<file path="src/rtl/ti_pkg.sv">
// rtl/ti_pkg.sv - shared defaults, FSM states and share type for the TI share recombiner
package ti_pkg;

  localparam int TI_WIDTH   = 4;
  localparam int TI_NSHARES = 4;

  typedef enum logic [1:0] {
    IDLE  = 2'd0,
    ACCUM = 2'd1,
    HOLD  = 2'd2
  } state_t;

  typedef logic [TI_WIDTH-1:0] share_t;

endpackage

</file>
<file path="src/rtl/ti_xor_acc.sv">
// rtl/ti_xor_acc.sv - share XOR accumulator and share counter; holds partial XORs only
module ti_xor_acc #(
  parameter int WIDTH   = 4,
  parameter int NSHARES = 4,
  parameter int CNTW    = $clog2(NSHARES)
) (
  input  logic             clk,
  input  logic             rst,
  input  logic             i_clr,
  input  logic             i_load,
  input  logic             i_xen,
  input  logic [WIDTH-1:0] i_din,
  output logic [WIDTH-1:0] o_acc_xor,
  output logic [CNTW-1:0]  o_cnt
);

  logic [WIDTH-1:0] r_acc;
  logic [CNTW-1:0]  r_cnt;

  // clear wins so the partial XOR never survives past the end of a value
  always_ff @(posedge clk) begin
    if (rst || i_clr) begin
      r_acc <= '0;
      r_cnt <= '0;
    end else if (i_load) begin
      r_acc <= i_din;
      r_cnt <= CNTW'(1);
    end else if (i_xen) begin
      r_acc <= r_acc ^ i_din;
      r_cnt <= r_cnt + CNTW'(1);
    end
  end

  assign o_acc_xor = r_acc ^ i_din;
  assign o_cnt     = r_cnt;

endmodule

</file>
<file path="src/rtl/ti_share_recombiner.sv">
// rtl/ti_share_recombiner.sv - serial TI share recombiner: XORs NSHARES shares into one unmasked value
module ti_share_recombiner
  import ti_pkg::*;
#(
  parameter  int WIDTH   = TI_WIDTH,
  parameter  int NSHARES = TI_NSHARES,
  localparam int CNTW    = $clog2(NSHARES)
) (
  input  logic             clk,
  input  logic             rst,
  input  logic [WIDTH-1:0] in_share,
  input  logic             in_valid,
  input  logic             in_last,
  output logic             in_ready,
  output logic [WIDTH-1:0] out_data,
  output logic             out_valid,
  input  logic             out_ready,
  output logic             err,
  output logic [CNTW-1:0]  share_cnt
);

  state_t           r_state;
  state_t           w_state_nxt;
  logic [WIDTH-1:0] r_out_data;
  logic             r_err;

  logic             w_in_ready;
  logic             w_accept;
  logic             w_last_share;
  logic             w_clr;
  logic             w_load;
  logic             w_xen;
  logic             w_out_load;
  logic             w_err_set;
  logic [WIDTH-1:0] w_acc_xor;
  logic [CNTW-1:0]  w_cnt;

  ti_xor_acc #(
    .WIDTH   (WIDTH),
    .NSHARES (NSHARES),
    .CNTW    (CNTW)
  ) u_acc (
    .clk       (clk),
    .rst       (rst),
    .i_clr     (w_clr),
    .i_load    (w_load),
    .i_xen     (w_xen),
    .i_din     (in_share),
    .o_acc_xor (w_acc_xor),
    .o_cnt     (w_cnt)
  );

  assign w_in_ready   = !rst && (r_state != HOLD);
  assign w_accept     = in_valid && w_in_ready;
  assign w_last_share = (w_cnt == CNTW'(NSHARES - 1));

  always_comb begin
    w_state_nxt = r_state;
    w_clr       = 1'b0;
    w_load      = 1'b0;
    w_xen       = 1'b0;
    w_out_load  = 1'b0;
    w_err_set   = 1'b0;
    case (r_state)
      IDLE: begin
        // in_last on the first share is always early since NSHARES >= 2
        if (w_accept) begin
          if (in_last) begin
            w_err_set = 1'b1;
            w_clr     = 1'b1;
          end else begin
            w_load      = 1'b1;
            w_state_nxt = ACCUM;
          end
        end
      end
      ACCUM: begin
        if (w_accept) begin
          if (w_last_share) begin
            w_out_load  = 1'b1;
            w_clr       = 1'b1;
            w_err_set   = !in_last;
            w_state_nxt = HOLD;
          end else if (in_last) begin
            w_err_set   = 1'b1;
            w_clr       = 1'b1;
            w_state_nxt = IDLE;
          end else begin
            w_xen = 1'b1;
          end
        end
      end
      HOLD: begin
        if (out_ready) begin
          w_state_nxt = IDLE;
        end
      end
      default: begin
        w_clr       = 1'b1;
        w_state_nxt = IDLE;
      end
    endcase
  end

  always_ff @(posedge clk) begin
    if (rst) begin
      r_state    <= IDLE;
      r_out_data <= '0;
      r_err      <= 1'b0;
    end else begin
      r_state <= w_state_nxt;
      if (w_out_load) begin
        r_out_data <= w_acc_xor;
      end
      if (w_err_set) begin
        r_err <= 1'b1;
      end
    end
  end

  assign in_ready  = w_in_ready;
  assign out_data  = r_out_data;
  assign out_valid = (r_state == HOLD);
  assign err       = r_err;
  assign share_cnt = w_cnt;

endmodule

</file>
<file path="config.mk">
export PLATFORM = asap7
export DESIGN_NAME = ti_share_recombiner
export DESIGN_NICKNAME = d
export VERILOG_FILES = /design/src/rtl/ti_pkg.sv /design/src/rtl/ti_xor_acc.sv /design/src/rtl/ti_share_recombiner.sv
export SDC_FILE = /design/constraint.sdc
export NUM_CORES = 1
export LEC_CHECK = 0
export BUFFER_PORTS_ARGS = -buffer_cell BUFx4_ASAP7_75t_R
export CAP_MARGIN = 20
export CORE_MARGIN = 1
export CORE_UTILIZATION = 55
export CORNER = WC
export CTS_BUF_LIST = BUFx4_ASAP7_75t_R BUFx8_ASAP7_75t_R
export DETAILED_ROUTE_END_ITERATION = 8
export GPL_TIMING_DRIVEN = 0
export PLACE_DENSITY = 0.81
export SKIP_LAST_GASP = 1
export SYNTH_ARGS = -nofsm -noshare
export SYNTH_HDL_FRONTEND = slang
export SYNTH_SLANG_ARGS = --single-unit
export TNS_END_PERCENT = 10
</file>
<file path="constraint.sdc">
# times in ps, capacitances in fF
create_clock -name clk -period 380 [get_ports clk]
set_input_delay 114 -clock clk [delete_from_list [all_inputs] [get_ports clk]]
set_output_delay 114 -clock clk [all_outputs]
set_load 3 [all_outputs]
</file>
<file path="asap7_excerpts/config.mk">
# Some lines of asap7/config.mk
# The design's config.mk overrides what is set with ?=.
export DONT_USE_CELLS          = *x1p*_ASAP7* *xp*_ASAP7*
export DONT_USE_CELLS          += SDF* ICG*
export MIN_ROUTING_LAYER       ?= M2
export MIN_CLK_ROUTING_LAYER   ?= M4
export MAX_ROUTING_LAYER       ?= M7
</file>
<file path="asap7_excerpts/tech.lef">
# Some lines of asap7/lef/asap7_tech_1x_201209.lef
LAYER M1
  TYPE ROUTING ;
  DIRECTION VERTICAL ;
  PITCH 0.036 ;
  WIDTH 0.018 ;
END M1
LAYER M2
  TYPE ROUTING ;
  DIRECTION HORIZONTAL ;
  WIDTH 0.018 ;
  PITCH 0.045 0.036 ;
END M2
LAYER M3
  TYPE ROUTING ;
  DIRECTION VERTICAL ;
  PITCH 0.036 ;
  WIDTH 0.018 ;
END M3
LAYER M4
  TYPE ROUTING ;
  DIRECTION HORIZONTAL ;
  PITCH 0.048 ;
  WIDTH 0.024 ;
END M4
LAYER M5
  TYPE ROUTING ;
  DIRECTION VERTICAL ;
  PITCH 0.048 ;
  WIDTH 0.024 ;
END M5
LAYER M6
  TYPE ROUTING ;
  DIRECTION HORIZONTAL ;
  PITCH 0.064 ;
  WIDTH 0.032 ;
END M6
LAYER M7
  TYPE ROUTING ;
  DIRECTION VERTICAL ;
  PITCH 0.064 ;
  WIDTH 0.032 ;
  TYPE ROUTING ;
  DIRECTION VERTICAL ;
END M7
# Some lines of asap7/lef/asap7sc7p5t_28_R_1x_220121a.lef
SITE asap7sc7p5t
  CLASS CORE ;
  SIZE 0.054 BY 0.270 ;
END asap7sc7p5t
</file>
<file path="asap7_excerpts/setRC.tcl">
# Some lines of asap7/setRC.tcl
# Resistance in kohm and capacitance in fF, per um of wire. Final timing uses extracted values instead.
set_layer_rc -layer M2 -resistance 4.62311E-02 -capacitance 1.84542E-01
set_layer_rc -layer M3 -resistance 3.63251E-02 -capacitance 1.53955E-01
set_layer_rc -layer M4 -resistance 2.03083E-02 -capacitance 1.89434E-01
set_layer_rc -layer M5 -resistance 1.93005E-02 -capacitance 1.71593E-01
set_layer_rc -layer M6 -resistance 1.18619E-02 -capacitance 1.76146E-01
set_layer_rc -layer M7 -resistance 1.25311E-02 -capacitance 1.47030E-01
set_wire_rc -signal -resistance 3.23151E-02 -capacitance 1.73323E-01
set_wire_rc -clock -resistance 5.13971E-02 -capacitance 1.44549E-01
</file>
<file path="asap7_excerpts/cells.lib">
/* An excerpt, not the whole library; the values are those that the flow read. Cells: for some kinds
   of gate, the type with the most total area after synthesis (run 1). Some cells of the worst setup
   path after synthesis (run 1) are included. Delay tables are given for some arcs of that path, cut
   to the rows and columns near its slews and loads. Where several tables fit an arc's edges, the
   slowest sets its delay; tables that set no delay on this path are left out. Further tables are
   examples, with their first few index points only. All files have the units and conditions of the
   first. Other cells, attributes and tables are omitted. */
/* asap7/lib/NLDM/asap7sc7p5t_INVBUF_RVT_SS_nldm_220122.lib.gz */
library (asap7sc7p5t_INVBUF_RVT_SS_nldm_211120) {
  delay_model : table_lookup;
  capacitive_load_unit (1,ff);
  leakage_power_unit : "1pW";
  time_unit : "1ps";
  voltage_unit : "1V";
  nom_temperature : 100;
  nom_voltage : 0.63;
  operating_conditions (PVT_0P63V_100C) {
    process : 1;
    temperature : 100;
    voltage : 0.63;
  }
  lu_table_template (delay_template_7x7_x1) {
    variable_1 : input_net_transition;
    variable_2 : total_output_net_capacitance;
  }
  cell (BUFx6f_ASAP7_75t_R) {
    area : 0.1458;
    leakage_power () {
      value : 5657.71;
    }
    pin (Y) {
      direction : output;
      function : "A";
      timing () {
        related_pin : "A";
        timing_sense : positive_unate;
        timing_type : combinational;
        cell_rise (delay_template_7x7_x1) {
          index_1 ("20, 40, 80");
          index_2 ("2.88, 5.76, 11.52");
          values ( \
            "26.0903, 29.8465, 36.5101", \
            "32.6793, 36.4116, 43.1712", \
            "41.9632, 45.89, 52.7456" \
          );
        }
        cell_fall (delay_template_7x7_x1) {
          index_1 ("10, 20, 40");
          index_2 ("5.76, 11.52");
          values ( \
            "28.6431, 34.2268", \
            "32.1925, 37.8381", \
            "39.0962, 44.7122" \
          );
        }
      }
    }
    pin (A) {
      direction : input;
      capacitance : 1.11924;
    }
  }
  cell (INVx2_ASAP7_75t_R) {
    area : 0.05832;
    pin (Y) {
      direction : output;
      function : "!A";
      timing () {
        related_pin : "A";
        timing_sense : negative_unate;
        timing_type : combinational;
        cell_fall (delay_template_7x7_x1) {
          index_1 ("5, 10");
          index_2 ("1.44, 2.88");
          values ( \
            "7.64839, 11.1772", \
            "9.46342, 13.0007" \
          );
        }
      }
    }
    pin (A) {
      direction : input;
      capacitance : 1.10936;
    }
  }
}
/* asap7/lib/NLDM/asap7sc7p5t_OA_RVT_SS_nldm_211120.lib.gz */
library (asap7sc7p5t_OA_RVT_SS_nldm_211120) {
  lu_table_template (delay_template_7x7_x1) {
    variable_1 : input_net_transition;
    variable_2 : total_output_net_capacitance;
  }
  power_lut_template (power_template_7x7_x1) {
    variable_1 : input_transition_time;
    variable_2 : total_output_net_capacitance;
  }
  cell (OA211x2_ASAP7_75t_R) {
    area : 0.11664;
    leakage_power () {
      value : 2244.72;
    }
    pin (Y) {
      direction : output;
      function : "(A1 * B * C) + (A2 * B * C)";
      timing () {
        related_pin : "B";
        timing_sense : positive_unate;
        timing_type : combinational;
        when : "(A1 * !A2 * C)";
        cell_rise (delay_template_7x7_x1) {
          index_1 ("10, 20, 40");
          index_2 ("1.44, 2.88");
          values ( \
            "40.259, 46.7814", \
            "42.9015, 49.4173", \
            "48.0849, 54.5806" \
          );
        }
      }
      internal_power () {
        related_pin : "C";
        when : "(!A1 * A2 * B)";
        rise_power (power_template_7x7_x1) {
          index_1 ("5, 10");
          index_2 ("1.44, 2.88");
          values ( \
            "0.144204, 0.147983", \
            "0.143526, 0.147316" \
          );
        }
      }
    }
    pin (A1) {
      direction : input;
      capacitance : 0.452518;
    }
    pin (A2) {
      direction : input;
      capacitance : 0.481403;
    }
    pin (B) {
      direction : input;
      capacitance : 0.364942;
    }
    pin (C) {
      direction : input;
      capacitance : 0.375156;
    }
  }
}
/* asap7/lib/NLDM/asap7sc7p5t_SEQ_RVT_SS_nldm_220123.lib */
library (asap7sc7p5t_SEQ_RVT_SS_nldm_220123) {
  power_lut_template (passive_power_template_7x1) {
    variable_1 : input_transition_time;
  }
  cell (DFFHQNx1_ASAP7_75t_R) {
    area : 0.2916;
    leakage_power () {
      value : 3148.24;
    }
    pin (QN) {
      direction : output;
      function : "IQN";
    }
    pin (CLK) {
      direction : input;
      capacitance : 0.446638;
      internal_power () {
        when : "(!D * !QN)";
        fall_power (passive_power_template_7x1) {
          index_1 ("5, 10");
          values ( \
            "0.451302, 0.449199" \
          );
        }
      }
    }
    pin (D) {
      direction : input;
      capacitance : 0.524726;
    }
    ff (IQN,IQNN) {
      clocked_on : "CLK";
      next_state : "!D";
    }
  }
}
/* asap7/lib/NLDM/asap7sc7p5t_SIMPLE_RVT_SS_nldm_211120.lib.gz */
library (asap7sc7p5t_SIMPLE_RVT_SS_nldm_211120) {
  lu_table_template (delay_template_7x7_x1) {
    variable_1 : input_net_transition;
    variable_2 : total_output_net_capacitance;
  }
  cell (NAND2x1_ASAP7_75t_R) {
    area : 0.08748;
    pin (Y) {
      direction : output;
      function : "(!A) + (!B)";
      timing () {
        related_pin : "B";
        timing_sense : negative_unate;
        timing_type : combinational;
        cell_rise (delay_template_7x7_x1) {
          index_1 ("10, 20, 40");
          index_2 ("0.72, 1.44, 2.88");
          values ( \
            "13.9611, 18.9133, 28.3629", \
            "17.548, 22.3197, 31.8669", \
            "23.1055, 29.3877, 39.2225" \
          );
        }
      }
    }
    pin (A) {
      direction : input;
      capacitance : 0.924899;
    }
    pin (B) {
      direction : input;
      capacitance : 0.924444;
    }
  }
  cell (NOR2x1_ASAP7_75t_R) {
    area : 0.08748;
    leakage_power () {
      value : 1352.53;
    }
    pin (Y) {
      direction : output;
      function : "(!A * !B)";
    }
    pin (A) {
      direction : input;
      capacitance : 0.940205;
    }
    pin (B) {
      direction : input;
      capacitance : 0.955654;
    }
  }
  cell (OR2x2_ASAP7_75t_R) {
    area : 0.08748;
    pin (Y) {
      direction : output;
      function : "(A) + (B)";
      timing () {
        related_pin : "B";
        timing_sense : positive_unate;
        timing_type : combinational;
        cell_fall (delay_template_7x7_x1) {
          index_1 ("10, 20, 40");
          index_2 ("1.44, 2.88");
          values ( \
            "35.9717, 41.1937", \
            "38.7949, 44.0292", \
            "45.0362, 50.2291" \
          );
        }
      }
    }
    pin (A) {
      direction : input;
      capacitance : 0.473034;
    }
    pin (B) {
      direction : input;
      capacitance : 0.486821;
    }
  }
  cell (OR4x1_ASAP7_75t_R) {
    area : 0.10206;
    pin (Y) {
      direction : output;
      function : "(A) + (B) + (C) + (D)";
      timing () {
        related_pin : "D";
        timing_sense : positive_unate;
        timing_type : combinational;
        cell_fall (delay_template_7x7_x1) {
          index_1 ("5, 10, 20");
          index_2 ("0.72, 1.44");
          values ( \
            "56.8821, 63.1783", \
            "57.9101, 64.2198", \
            "59.705, 66.0229" \
          );
        }
      }
    }
    pin (A) {
      direction : input;
      capacitance : 0.553988;
    }
    pin (B) {
      direction : input;
      capacitance : 0.50988;
    }
    pin (C) {
      direction : input;
      capacitance : 0.505853;
    }
    pin (D) {
      direction : input;
      capacitance : 0.524946;
    }
  }
  cell (XNOR2x2_ASAP7_75t_R) {
    area : 0.16038;
    leakage_power () {
      value : 3279.96;
    }
    pin (Y) {
      direction : output;
      function : "(A * B) + (!A * !B)";
    }
    pin (A) {
      direction : input;
      capacitance : 0.902191;
    }
    pin (B) {
      direction : input;
      capacitance : 0.858791;
    }
  }
}
</file>
Yosys cells after proc, flatten, opt, wreduce, memory -nomap -nowiden:

Cells that the tools add are included.

* word-level logic and storage cells: 54
* output and inout bits: 9
* input port bits: 9
* bits in registers: 13

* reductions and logical operators: 9
* eq/ne operators: 9
* multiplexer cells: 28
* bitwise gates (word level): 1
* $add $sub $neg: 1

Operators with widths (count)
* $mux W1: 17
* $mux W2: 6
* $mux W4: 2
* $ne A2 B2 Y1 const B: 4
* $pmux W2 S3: 1
* $reduce_and A5 Y1: 1
* $eq A2 B2 Y1 const B: 2
* $xor A4 B4 Y4: 1
* $ne A3 B3 Y1 const B: 1
* $pmux W1 S3: 1
* $add A2 B1 Y2 const B: 1
* $eq A2 B1 Y1 const B: 1
* $logic_and A1 B1 Y1: 2
* $logic_not A1 Y1: 2
* $logic_not A2 Y1: 1
* $ne A2 B1 Y1 const B: 1
* $pmux W1 S2: 1
* $reduce_bool A2 Y1: 1
* $reduce_or A2 Y1: 1
* $logic_or A1 B1 Y1: 1

Logic depth before layout (Yosys ltp):

Gate-level depths: netlist (run 1).

* depth after elaboration: 7
* gate-level depth with buffers: 7
* depth with buffers taken out: 5

By module:

Synthesis (run 1) repeated with hierarchy kept, for this count alone.

* cells, all modules: 91
* area total of the unflattened synthesis: 11.606 µm²

By module, submodules not included
* ti_share_recombiner: times used 1, cells each 52, area an instance 6.503 µm²
* ti_xor_acc: times used 1, cells each 39, area an instance 5.103 µm²

Worst setup path before layout (run 1):

OpenSTA, ideal clock, no wires.

* path type: input to register
* start point: input port in_valid
* end point: register r_out_data[0], in the netlist out_data[0]
* data arrival time: 329.6 ps
* stages on the path: 7
* slack: 23.6 ps
* cell sequence: INVx2 -> OR4x1 -> OR2x2 -> BUFx6f -> NAND2x1 -> OA211x2 -> BUFx6f

* cells in the longest elaborated chain, start to end: 3

RTL lines
* start: declaration: RTL line ti_share_recombiner.sv:12 `input logic in_valid,`
* $logic_and A1 B1 Y1: RTL line ti_share_recombiner.sv:54 `assign w_accept = in_valid && w_in_ready;`
* $mux W1: RTL line ti_share_recombiner.sv:78 `if (w_accept) begin`
* $mux W1: RTL line ti_share_recombiner.sv:64 `case (r_state)`
* end signal: assignment: RTL line ti_share_recombiner.sv:113 `r_out_data <= w_acc_xor;`
* end: declaration: RTL line ti_share_recombiner.sv:24 `logic [WIDTH-1:0] r_out_data;`

Every way passes these cells.
A chain may end at the register's enable or synchronous reset.

Worst setup path after layout (run 1):

* start point: register r_state[0]
* end point: output port in_ready

* cells in the longest elaborated chain, start to end: 2

RTL lines
* start: declaration: RTL line ti_share_recombiner.sv:22 `state_t r_state;`
* start signal: assignment: RTL line ti_share_recombiner.sv:111 `r_state <= w_state_nxt;`
* $ne A2 B2 Y1: RTL line ti_share_recombiner.sv:53 `assign w_in_ready = !rst && (r_state != HOLD);`
* $logic_and A1 B1 Y1: RTL line ti_share_recombiner.sv:53
* end: declaration: RTL line ti_share_recombiner.sv:14 `output logic in_ready,`

Every way passes these cells.

The excerpt's cells in the synthesized netlist (run 1):

Cells by type
* DFFHQNx1: count 13, area 3.791 µm²
* OA211x2: count 9, area 1.050 µm²
* XNOR2x2: count 5, area 0.802 µm²
* BUFx6f: count 5, area 0.729 µm²
* NOR2x1: count 7, area 0.612 µm²
* NAND2x1: count 6, area 0.525 µm²
* OR4x1: count 2, area 0.204 µm²
* OR2x2: count 2, area 0.175 µm²
* INVx2: count 2, area 0.117 µm²
* types not in the excerpt (14): count 35, area 3.280 µm²
* total: count 86, area 11.285 µm²

Worst setup path after synthesis (run 1), arc by arc:

OpenSTA, ideal clock, no wires.

* path type: input to register
* arrival at the input port: 114.0 ps

Arc by arc
* INVx2: arc A -> Y, edge in and out rise -> fall, slew at the input 0.0 ps, output load 1.04 fF, cell delay 4.9 ps, output arrival 118.9 ps
* OR4x1: arc D -> Y, edge in and out fall -> fall, slew at the input 6.0 ps, output load 1.01 fF, cell delay 59.6 ps, output arrival 178.5 ps
* OR2x2: arc B -> Y, edge in and out fall -> fall, slew at the input 26.2 ps, output load 1.12 fF, cell delay 39.6 ps, output arrival 218.0 ps
* BUFx6f: arc A -> Y, edge in and out fall -> fall, slew at the input 16.1 ps, output load 6.54 fF, cell delay 31.6 ps, output arrival 249.6 ps
* NAND2x1: arc B -> Y, edge in and out fall -> rise, slew at the input 18.3 ps, output load 0.36 fF, cell delay 14.6 ps, output arrival 264.2 ps
* OA211x2: arc B -> Y, edge in and out rise -> rise, slew at the input 23.3 ps, output load 1.12 fF, cell delay 42.3 ps, output arrival 306.5 ps
* BUFx6f: arc A -> Y, edge in and out rise -> rise, slew at the input 20.3 ps, output load 0.52 fF, cell delay 23.1 ps, output arrival 329.6 ps

* data arrival time: 329.6 ps
* data required time: 353.2 ps
* slack: 23.6 ps

==> metrics.txt, run 1 <==
RePlAce Congestion=0.497; Mapped Avg Cell Area=0.131 um2; leakage power=230 nW; status=complete, but fails checks; Max Root-Sink Buffers=2; VDD IR max=2.21 mV; Switch Pwr=15.9 uW; worst r2r src=r_state[0]$_SDFFE_PP0P_; Routed Antenna Nets=0; worst skew pair latency=70 ps; DR WL/cell=1.32 um; vias in the first global route=779; total CTS buffers=3; Seq/Total Area, Yosys=33.6%; first-pass GRT wire length=320 um; power share of the sequential group=47.7%; Tcrit/Tclk final=101%; port buffer count=17; part of the power in the clock network=36.4%; hold path startpoint=rst; crit end category=output port; simple-gate share of the synthesized area=19.4%; crit-path max FO=2; Max Slew Vio Count=0; DRT Pass-1 Iters=2; Internal=53.4 uW; largest net degree at the start of global routing=11; cell mode on critical path=BUFx6f; Vias=790; Clock transition at path regs=27 ps; Compound-Gate Fraction of Synth Area=19.9%; Comb pwr share=15.9%; # nets final=120; setup ws final=-4.29 ps; post-DP HPWL=134 um; #FFs+latches synth=13; Hold-fix buffers, CTS=0; share of cells above drive strength 1=51.8%; slowest cell on the critical path=DFFHQNx1; reg2reg path depth=7; Worst R2R End=out_data[3]$_SDFFE_PP0P_; max frequency=2600 MHz; RSZ-0062 raised after global routing=yes; Critical Path Source Type=flip-flop; htree depth=1; initial core utilization=58.3%; Die Wd=6.53 um; PD cells=4680 nW/um2; slowest stage delay, CP=91 ps; Hold Crit Endpoint=r_state[1]$_SDFFE_PP0P_; Max Cap Violations=0; largest family of logic cells by synthesized area=compound AO/OA/AOI/OAI gates; total track usage=6.03%; TNS Setup=-4.29 ps; Sw Share=22.9%; die area=42.6 um2; Syn-to-layout area delta=31.4%; reg2reg setup slack=7 ps; Arr. time, crit path=270 ps; worst slew margin relative to its limit=67.0%; synthesis warning total=1; synthesized instance count=86; Crit path required time=266 ps; diodes inserted=0; DRT iter0 DRCs=7; Adder-Cell Fraction of Synth Area=0%; # clock sinks=13; M4 WL=13 um; synth unique cells=23; cells along the critical path=BUFx6f > AND2x4 > NOR2x2 > BUFx6f; failing checks=negative setup slack; WL final=187 um; clk root buf=BUFx4; HP Class=input port to flip-flop; GR Overflow Total=0; Worst-Margin Slew=106 ps; WL M3=90 um; xor and xnor fraction of the mapped netlist area=13.3%; M2 WL=71 um; area post-placement=14.0 um2; routed vias/inst=5.56; Hold Path Depth=2; syn nets=95; # DRC=0; num rows=16; Hold Vio Cnt, Final=0; die height=6.53 um; core area=19.4 um2; io pins=18; worst clock skew=2.85 ps; mapped cell area=11.3 um2; design area=14.8 um2; CTS tree=done; Final min period=384 ps; # setup viols final=1; kind of critical path=flip-flop to output port
## worst max-delay path, delay by kind of cell (launching register included)
family	cells	cell delay, ps
simple gates	2	46
buf+inv	2	62
flops	1	91
## placed cells by master, fill, tap and decap left out
| master | synthesis | layout |
|---|---|---|
| BUFx4 | 0 | 19 |
| DFFHQNx1 | 13 | 13 |
| INVx1 | 9 | 9 |
| OA211x2 | 9 | 9 |
| BUFx6f | 5 | 7 |
| NAND2x1 | 6 | 6 |
| NOR2x1 | 7 | 6 |
| XNOR2x2 | 5 | 5 |
| AO21x1 | 5 | 5 |
| XOR2x1 | 4 | 4 |
| BUFx2 | 2 | 4 |
| INVx2 | 2 | 2 |
| OR2x2 | 2 | 2 |
| OR4x1 | 2 | 2 |
| OA21x2 | 2 | 2 |
| AND3x1 | 2 | 2 |
| AND4x2 | 2 | 2 |
| OR3x1 | 2 | 2 |
| AOI21x1 | 2 | 2 |
| AND2x4 | 0 | 1 |
| NOR2x2 | 0 | 1 |
| INVx4 | 1 | 1 |
| OAI21x1 | 1 | 1 |
| BUFx3 | 1 | 1 |
| AOI221x1 | 1 | 1 |
| BUFx4f | 0 | 1 |
## stage by stage
step | util [%] | hold slack, ps | worst slack, ps | instances | power [mW]
floorplan | - | 89.7 | 23.6 | 86 | 0.0409
global placement | 72.1 | 94.0 | -28.8 | 135 | 0.0445
detailed placement | 72.1 | 94.6 | -29.6 | 135 | 0.0446
CTS | 76.6 | 74.7 | -4.15 | 142 | 0.0697
global route | 76.6 | 74.3 | -12.1 | 142 | 0.0713
finish | 76.6 | 75.0 | -4.29 | 142 | 0.0695
## per-layer routing
layer / GRT usage [%] / vias to the layer above / part of all wire [%]
M7: 0 / - / 0
M6: 0 / 0 / 0
M5: 3.28 / 0 / 5.9
M4: 1.80 / 17 / 7.0
M3: 11.7 / 41 / 48
M2: 12.7 / 412 / 38
M1: - / 320 / -
## worst max-delay path by stage
stage / start / end / slack [ps] / cells after the start
final: r_state[0]$_SDFFE_PP0P_ / in_ready / -4 / 4
after global routing: r_state[0]$_SDFFE_PP0P_ / in_ready / -12 / 4
after CTS: r_state[0]$_SDFFE_PP0P_ / in_ready / -4 / 4
after detailed placement: in_valid / out_data[3]$_SDFFE_PP0P_ / -30 / 8
after global placement: in_valid / out_data[3]$_SDFFE_PP0P_ / -29 / 8
after floorplan: in_valid / out_data[0]$_SDFFE_PP0P_ / 24 / 7
## registers in the layout, summed over array words and instances (netlist names)
register / cells
u_acc.r_acc: 4
r_state: 2
u_acc.o_cnt: 2
err: 1
out_data: 4
## synthesized netlist by cell type
| cell type | n | area share, % |
|---|---|---|
| OA21x2 | 2 | 1.8 |
| OR3x1 | 2 | 1.6 |
| BUFx2 | 2 | 1.3 |
| XNOR2x2 | 5 | 7.1 |
| AO21x1 | 5 | 3.9 |
| AND2x2 | 1 | 0.78 |
| OAI21x1 | 1 | 1.0 |
| AND3x1 | 2 | 1.6 |
| DFFHQNx1 | 13 | 34 |
| INVx4 | 1 | 0.78 |
| AND4x2 | 2 | 2.1 |
| OR2x2 | 2 | 1.6 |
| INVx1 | 9 | 3.5 |
| NAND2x1 | 6 | 4.7 |
| AOI221x1 | 1 | 1.8 |
| OR4x1 | 2 | 1.8 |
| AOI21x1 | 2 | 2.1 |
| NOR2x1 | 7 | 5.4 |
| BUFx3 | 1 | 0.78 |
| XOR2x1 | 4 | 6.2 |
| INVx2 | 2 | 1.0 |
| OA211x2 | 9 | 9.3 |
| BUFx6f | 5 | 6.5 |
## power by group through the flow
stage,sequential [mW],combinational [mW],clock (mW)
after CTS,0.0332,0.0111,0.0255
after floorplan,0.0343,0.00656,0
after global routing,0.0332,0.0115,0.0266
after global placement,0.0344,0.0101,0
after detailed placement,0.0344,0.0102,0
final,0.0332,0.0111,0.0253
## cells by family after synthesis
kind of cell | count (synthesis)
buffers and inverters | 20
AOI/OAI and AO/OA | 20
and+or+nand+nor | 24
DFF | 13
xor gates and xnor gates | 9
## repair_timing
action | 4_1_cts | 5_1_grt
pin swaps | 0 | 0
setup buffers | 3 | 0
setup endpoints to repair | 2 | 6
gates resized for setup | 7 | 0
## final cells by class
| class | instances | area [um2] |
|---|---|---|
| plain buffers | 8 | 1.04 |
| clock buffers | 4 | 0.408 |
| fillers | 93 | 4.53 |
| inverters | 12 | 0.598 |
| multi-input cells | 53 | 6.05 |
| flip-flops and latches | 13 | 3.79 |
| well taps | 32 | 0.933 |
| repair buffers | 20 | 2.01 |
Power figures use the tool's default switching activity.
==> inputs of run 2 (changes only) <==
--- a/config.mk
+++ b/config.mk
@@ -13,6 +13,7 @@
 export CTS_BUF_LIST = BUFx4_ASAP7_75t_R BUFx8_ASAP7_75t_R
 export DETAILED_ROUTE_END_ITERATION = 8
 export GPL_TIMING_DRIVEN = 0
+export MAX_ROUTING_LAYER = M5
 export PLACE_DENSITY = 0.81
 export SKIP_LAST_GASP = 1
 export SYNTH_ARGS = -nofsm -noshare
==> metrics.txt, run 2 (synthesis gave the netlist of run 1 again) <==
status=complete, but fails checks; failing checks=negative setup slack; most frequent cells in the layout=BUFx4 (19), DFFHQNx1 (13), INVx1 (9), OA211x2 (9), BUFx6f (7); DRT Pass-1 Iters=2; # placed instances=135; vias in the first global route=768; crit end category=output port; Routed Antenna Nets=0; io pins=18; RePlAce Congestion=0.550; worst r2r src=r_state[0]$_SDFFE_PP0P_; RSZ-0062 raised after global routing=yes; Max Root-Sink Buffers=2; CTS tree=done; fillers=93; multi-input logic area=6.05 um2; core area=19.4 um2; first-pass GRT wire length=323 um; TNS Setup=-4.30 ps; Seq. cell area=3.79 um2; Arr. time, crit path=270 ps; DRT iter0 DRCs=7; setup ws final=-4.30 ps; kind of critical path=flip-flop to output port; GR Overflow Total=0; Syn-to-layout area delta=31.4%; max frequency=2600 MHz; Worst R2R End=out_data[3]$_SDFFE_PP0P_; Max Cap Violations=0; Hold Vio Cnt, Final=0; num rows=16; Vias=770; initial core utilization=58.3%; post-DP HPWL=134 um; Design Power=69.5 uW; Worst-Margin Slew=106 ps; design area=14.8 um2; CP startpoint=r_state[0]$_SDFFE_PP0P_; Clock transition at path regs=27 ps; routed vias/inst=5.42; largest net degree at the start of global routing=11; Hold-fix buffers, CTS=0; Critical Path Source Type=flip-flop; Hold Worst Slack=75.2 ps; # DRC=0; Max Slew Vio Count=0; leakage power=230 nW; port buffer count=17; Tcrit/Tclk final=101%; htree depth=1; # clock sinks=13; die area=42.6 um2; clk root buf=BUFx4; DR WL/cell=1.31 um; VDD IR max=2.21 mV; # nets final=120; reg2reg setup slack=7 ps; diodes inserted=0; total track usage=7.87%; Crit path required time=266 ps; HP Class=input port to flip-flop; DP Worst Slack=-29.6 ps; crit-path max FO=2; Non-Filler Instances=142; WL final=186 um; reg2reg path depth=7; die height=6.53 um; area post-placement=14.0 um2; fin util=76.6%; Die Wd=6.53 um; most common cell after layout, fill and taps aside=BUFx4; # setup viols final=1; worst clock skew=2.76 ps; PD cells=4690 nW/um2; Worst setup endpoint=in_ready; worst slew margin relative to its limit=66.9%; share of cells above drive strength 1=51.8%; worst skew pair latency=70 ps; Final min period=384 ps; total CTS buffers=3
-- run 2: cell counts in the layout (fill, tap and decap cells not counted) --
Identical to the previous run, type by type.
-- run 2: worst min path at each step --
stage,startpoint,end,slack [ps],depth (start not counted)
2_1_floorplan,u_acc.o_cnt[1]$_SDFFE_PP0P_,u_acc.o_cnt[1]$_SDFFE_PP0P_,90,1
3_3_place_gp,u_acc.o_cnt[1]$_SDFFE_PP0P_,u_acc.o_cnt[1]$_SDFFE_PP0P_,94,1
3_5_place_dp,u_acc.o_cnt[1]$_SDFFE_PP0P_,u_acc.o_cnt[1]$_SDFFE_PP0P_,95,1
4_1_cts,rst,r_state[1]$_SDFFE_PP0P_,75,2
5_1_grt,rst,r_state[1]$_SDFFE_PP0P_,74,2
6_report,rst,r_state[1]$_SDFFE_PP0P_,75,2
-- run 2: what timing repair did --
action	4_1_cts	5_1_grt
gates resized for setup	7	0
setup buffers	3	0
setup endpoints to repair	2	6
-- run 2: area by class of cell --
cell class / instances / share of cell area, %
Buffer: 8 / 6.98
Multi-Input combinational cell: 53 / 40.8
Inverter: 12 / 4.03
Tap cell: 32 / 6.29
Timing Repair Buffer: 20 / 13.6
Clock buffer: 4 / 2.75
Sequential cell: 13 / 25.6
-- run 2: where the power goes --
part | switching [mW] | internal [mW] | total (mW)
Sequential | 0.000419 | 0.0327 | 0.0332
Clock | 0.0106 | 0.0147 | 0.0253
Combinational | 0.00493 | 0.00593 | 0.0110
-- run 2: critical path, cell delays in order (launching register included) --
cell,delay (ps)
DFFHQNx1,91
BUFx6f,37
AND2x4,31
NOR2x2,14
BUFx6f,26
-- run 2: metal layers --
metal | vias up | global-route usage [%] | routed length [um] | part of all wire (%)
M1 | 320 | - | - | -
M2 | 397 | 12.9 | 73 | 39
M3 | 36 | 12.0 | 91 | 49
M4 | 17 | 1.70 | 11 | 5.9
M5 | 0 | 2.87 | 9 | 4.8
M6 | 0 | - | 0 | 0
M7 | - | - | 0 | 0
==> inputs of run 3 (changes only) <==
==> constraint.sdc (replaced) <==
# times in ps, capacitances in fF
create_clock -name clk -period 460 [get_ports clk]
set_input_delay 138 -clock clk [delete_from_list [all_inputs] [get_ports clk]]
set_output_delay 138 -clock clk [all_outputs]
set_load 3 [all_outputs]
==> metrics.txt, run 3 (synthesis gave the netlist of run 1 again) <==
Hold-fix buffers, CTS=0; worst skew pair latency=69 ps; Seq. cell area=3.79 um2; Routed Antenna Nets=0; port buffer count=17; top sig layer=M5; Die Wd=6.53 um; num rows=16; DR WL/cell=1.27 um; Syn-to-layout area delta=28.0%; htree depth=1; first-pass GRT wire length=320 um; slowest stage delay, CP=85 ps; core area=19.4 um2; diodes inserted=0; WL M3=84 um; Vias=745; io pins=18; HP Class=flip-flop to flip-flop; Clock transition at path regs=26 ps; post-DP HPWL=134 um; die height=6.53 um; max frequency=2270 MHz; CTS tree=done; PD cells=3930 nW/um2; clk root buf=BUFx4; # clock sinks=13; GR Overflow Total=0; Design Power=56.8 uW; Worst-Margin Slew=104 ps; M4 WL=10 um; DRT Pass-1 Iters=3; Tcrit/Tclk final=95.9%; multi-input logic area=5.93 um2; WL final=178 um; Final min period=441 ps; M2 WL=74 um; worst clock skew=2.67 ps; VDD IR max=1.82 mV; Max Cap Violations=0; # DRC=0; status=finished clean; crit end category=output port; initial core utilization=58.3%; most frequent cells in the layout=BUFx4 (21), DFFHQNx1 (13), INVx1 (9), OA211x2 (9), NOR2x1 (7); kind of critical path=flip-flop to output port; cells along the critical path=BUFx3 > AND2x2 > NOR2x1 > BUFx4; Arr. time, crit path=303 ps; TNS Setup=0 ps; DRT iter0 DRCs=22; slowest cell on the critical path=DFFHQNx1; routed vias/inst=5.32; total track usage=7.71%; Crit path required time=322 ps; Critical Path Source Type=flip-flop; CP Buf/Inv Count=2; worst slew margin relative to its limit=67.4%; cell family with most CP delay=buffers and inverters; vias in the first global route=758; Hold Vio Cnt, Final=0; leakage power=221 nW; total CTS buffers=3; Max Slew Vio Count=0; crit-path max FO=10; most common cell after layout, fill and taps aside=BUFx4; Max Root-Sink Buffers=2; # nets final=118; # setup viols final=0; RePlAce Congestion=0.550; die area=42.6 um2; RSZ-0062 raised after global routing=no; largest net degree at the start of global routing=11; share of cells above drive strength 1=50.0%; fillers=99
-- run 3: final cells by class --
cell class	count	area share, %
multi-input cells	53	41.1
plain buffers	8	6.76
inverters	12	4.14
clock buffers	4	2.83
repair buffers	18	12.5
flip-flops and latches	13	26.2
well taps	32	6.46
-- run 3: worst register-to-register path, stage by stage, from the launching register on --
cell and delay [ps]:
DFFHQNx1 113, INVx2 23, OR4x1 62, OR2x2 40, BUFx6f 32, NAND2x1 17
OA211x2 44, BUFx6f 24
-- run 3: what timing repair did --
item	in CTS	in global routing
setup endpoints to repair	2	0
setup buffers	1	0
resized for setup	1	0
-- run 3: where the power goes --
| group | leakage, nW | internal (mW) | switching, mW | total, mW |
|---|---|---|---|---|
| clock | 6.60 | 0.0122 | 0.00855 | 0.0207 |
| combinational | 181 | 0.00459 | 0.00392 | 0.00869 |
| sequential | 33.3 | 0.0270 | 0.000317 | 0.0274 |
| total | 221 | 0.0438 | 0.0128 | 0.0568 |
-- run 3: per-layer routing --
layer	up-vias	GRT usage, %
M7	-	-
M6	0	-
M5	0	2.87
M4	16	1.70
M3	30	11.7
M2	383	12.6
M1	316	-
-- run 3: final timing paths --
kind                            depth (start not counted)                          end  slack [ps]                        start
worst max-delay path                                    4                     in_ready          19      r_state[0]$_SDFFE_PP0P_
worst min-delay path                                    1  u_acc.o_cnt[1]$_SDFFE_PP0P_          95  u_acc.o_cnt[1]$_SDFFE_PP0P_
worst max register to register                          7     out_data[3]$_SDFFE_PP0P_          91      r_state[1]$_SDFFE_PP0P_
worst min register to register                          1  u_acc.o_cnt[1]$_SDFFE_PP0P_          95  u_acc.o_cnt[1]$_SDFFE_PP0P_
-- run 3: per-stage QoR --
step / worst slack (ps) / cell area (um2) / std cells / utilization [%] / hold slack, ps
final: 18.6 / 14.4 / 140 / 74.6 / 94.7
after global routing: 7.45 / 14.4 / 140 / 74.6 / 96.9
after CTS: 16.5 / 14.4 / 140 / 74.6 / 95.9
after detailed placement: 26.4 / 14.0 / 135 / 72.1 / 94.6
after global placement: 27.1 / 14.0 / 135 / 72.1 / 94.0
after floorplan: 79.6 / 11.3 / 86 / - / 89.7
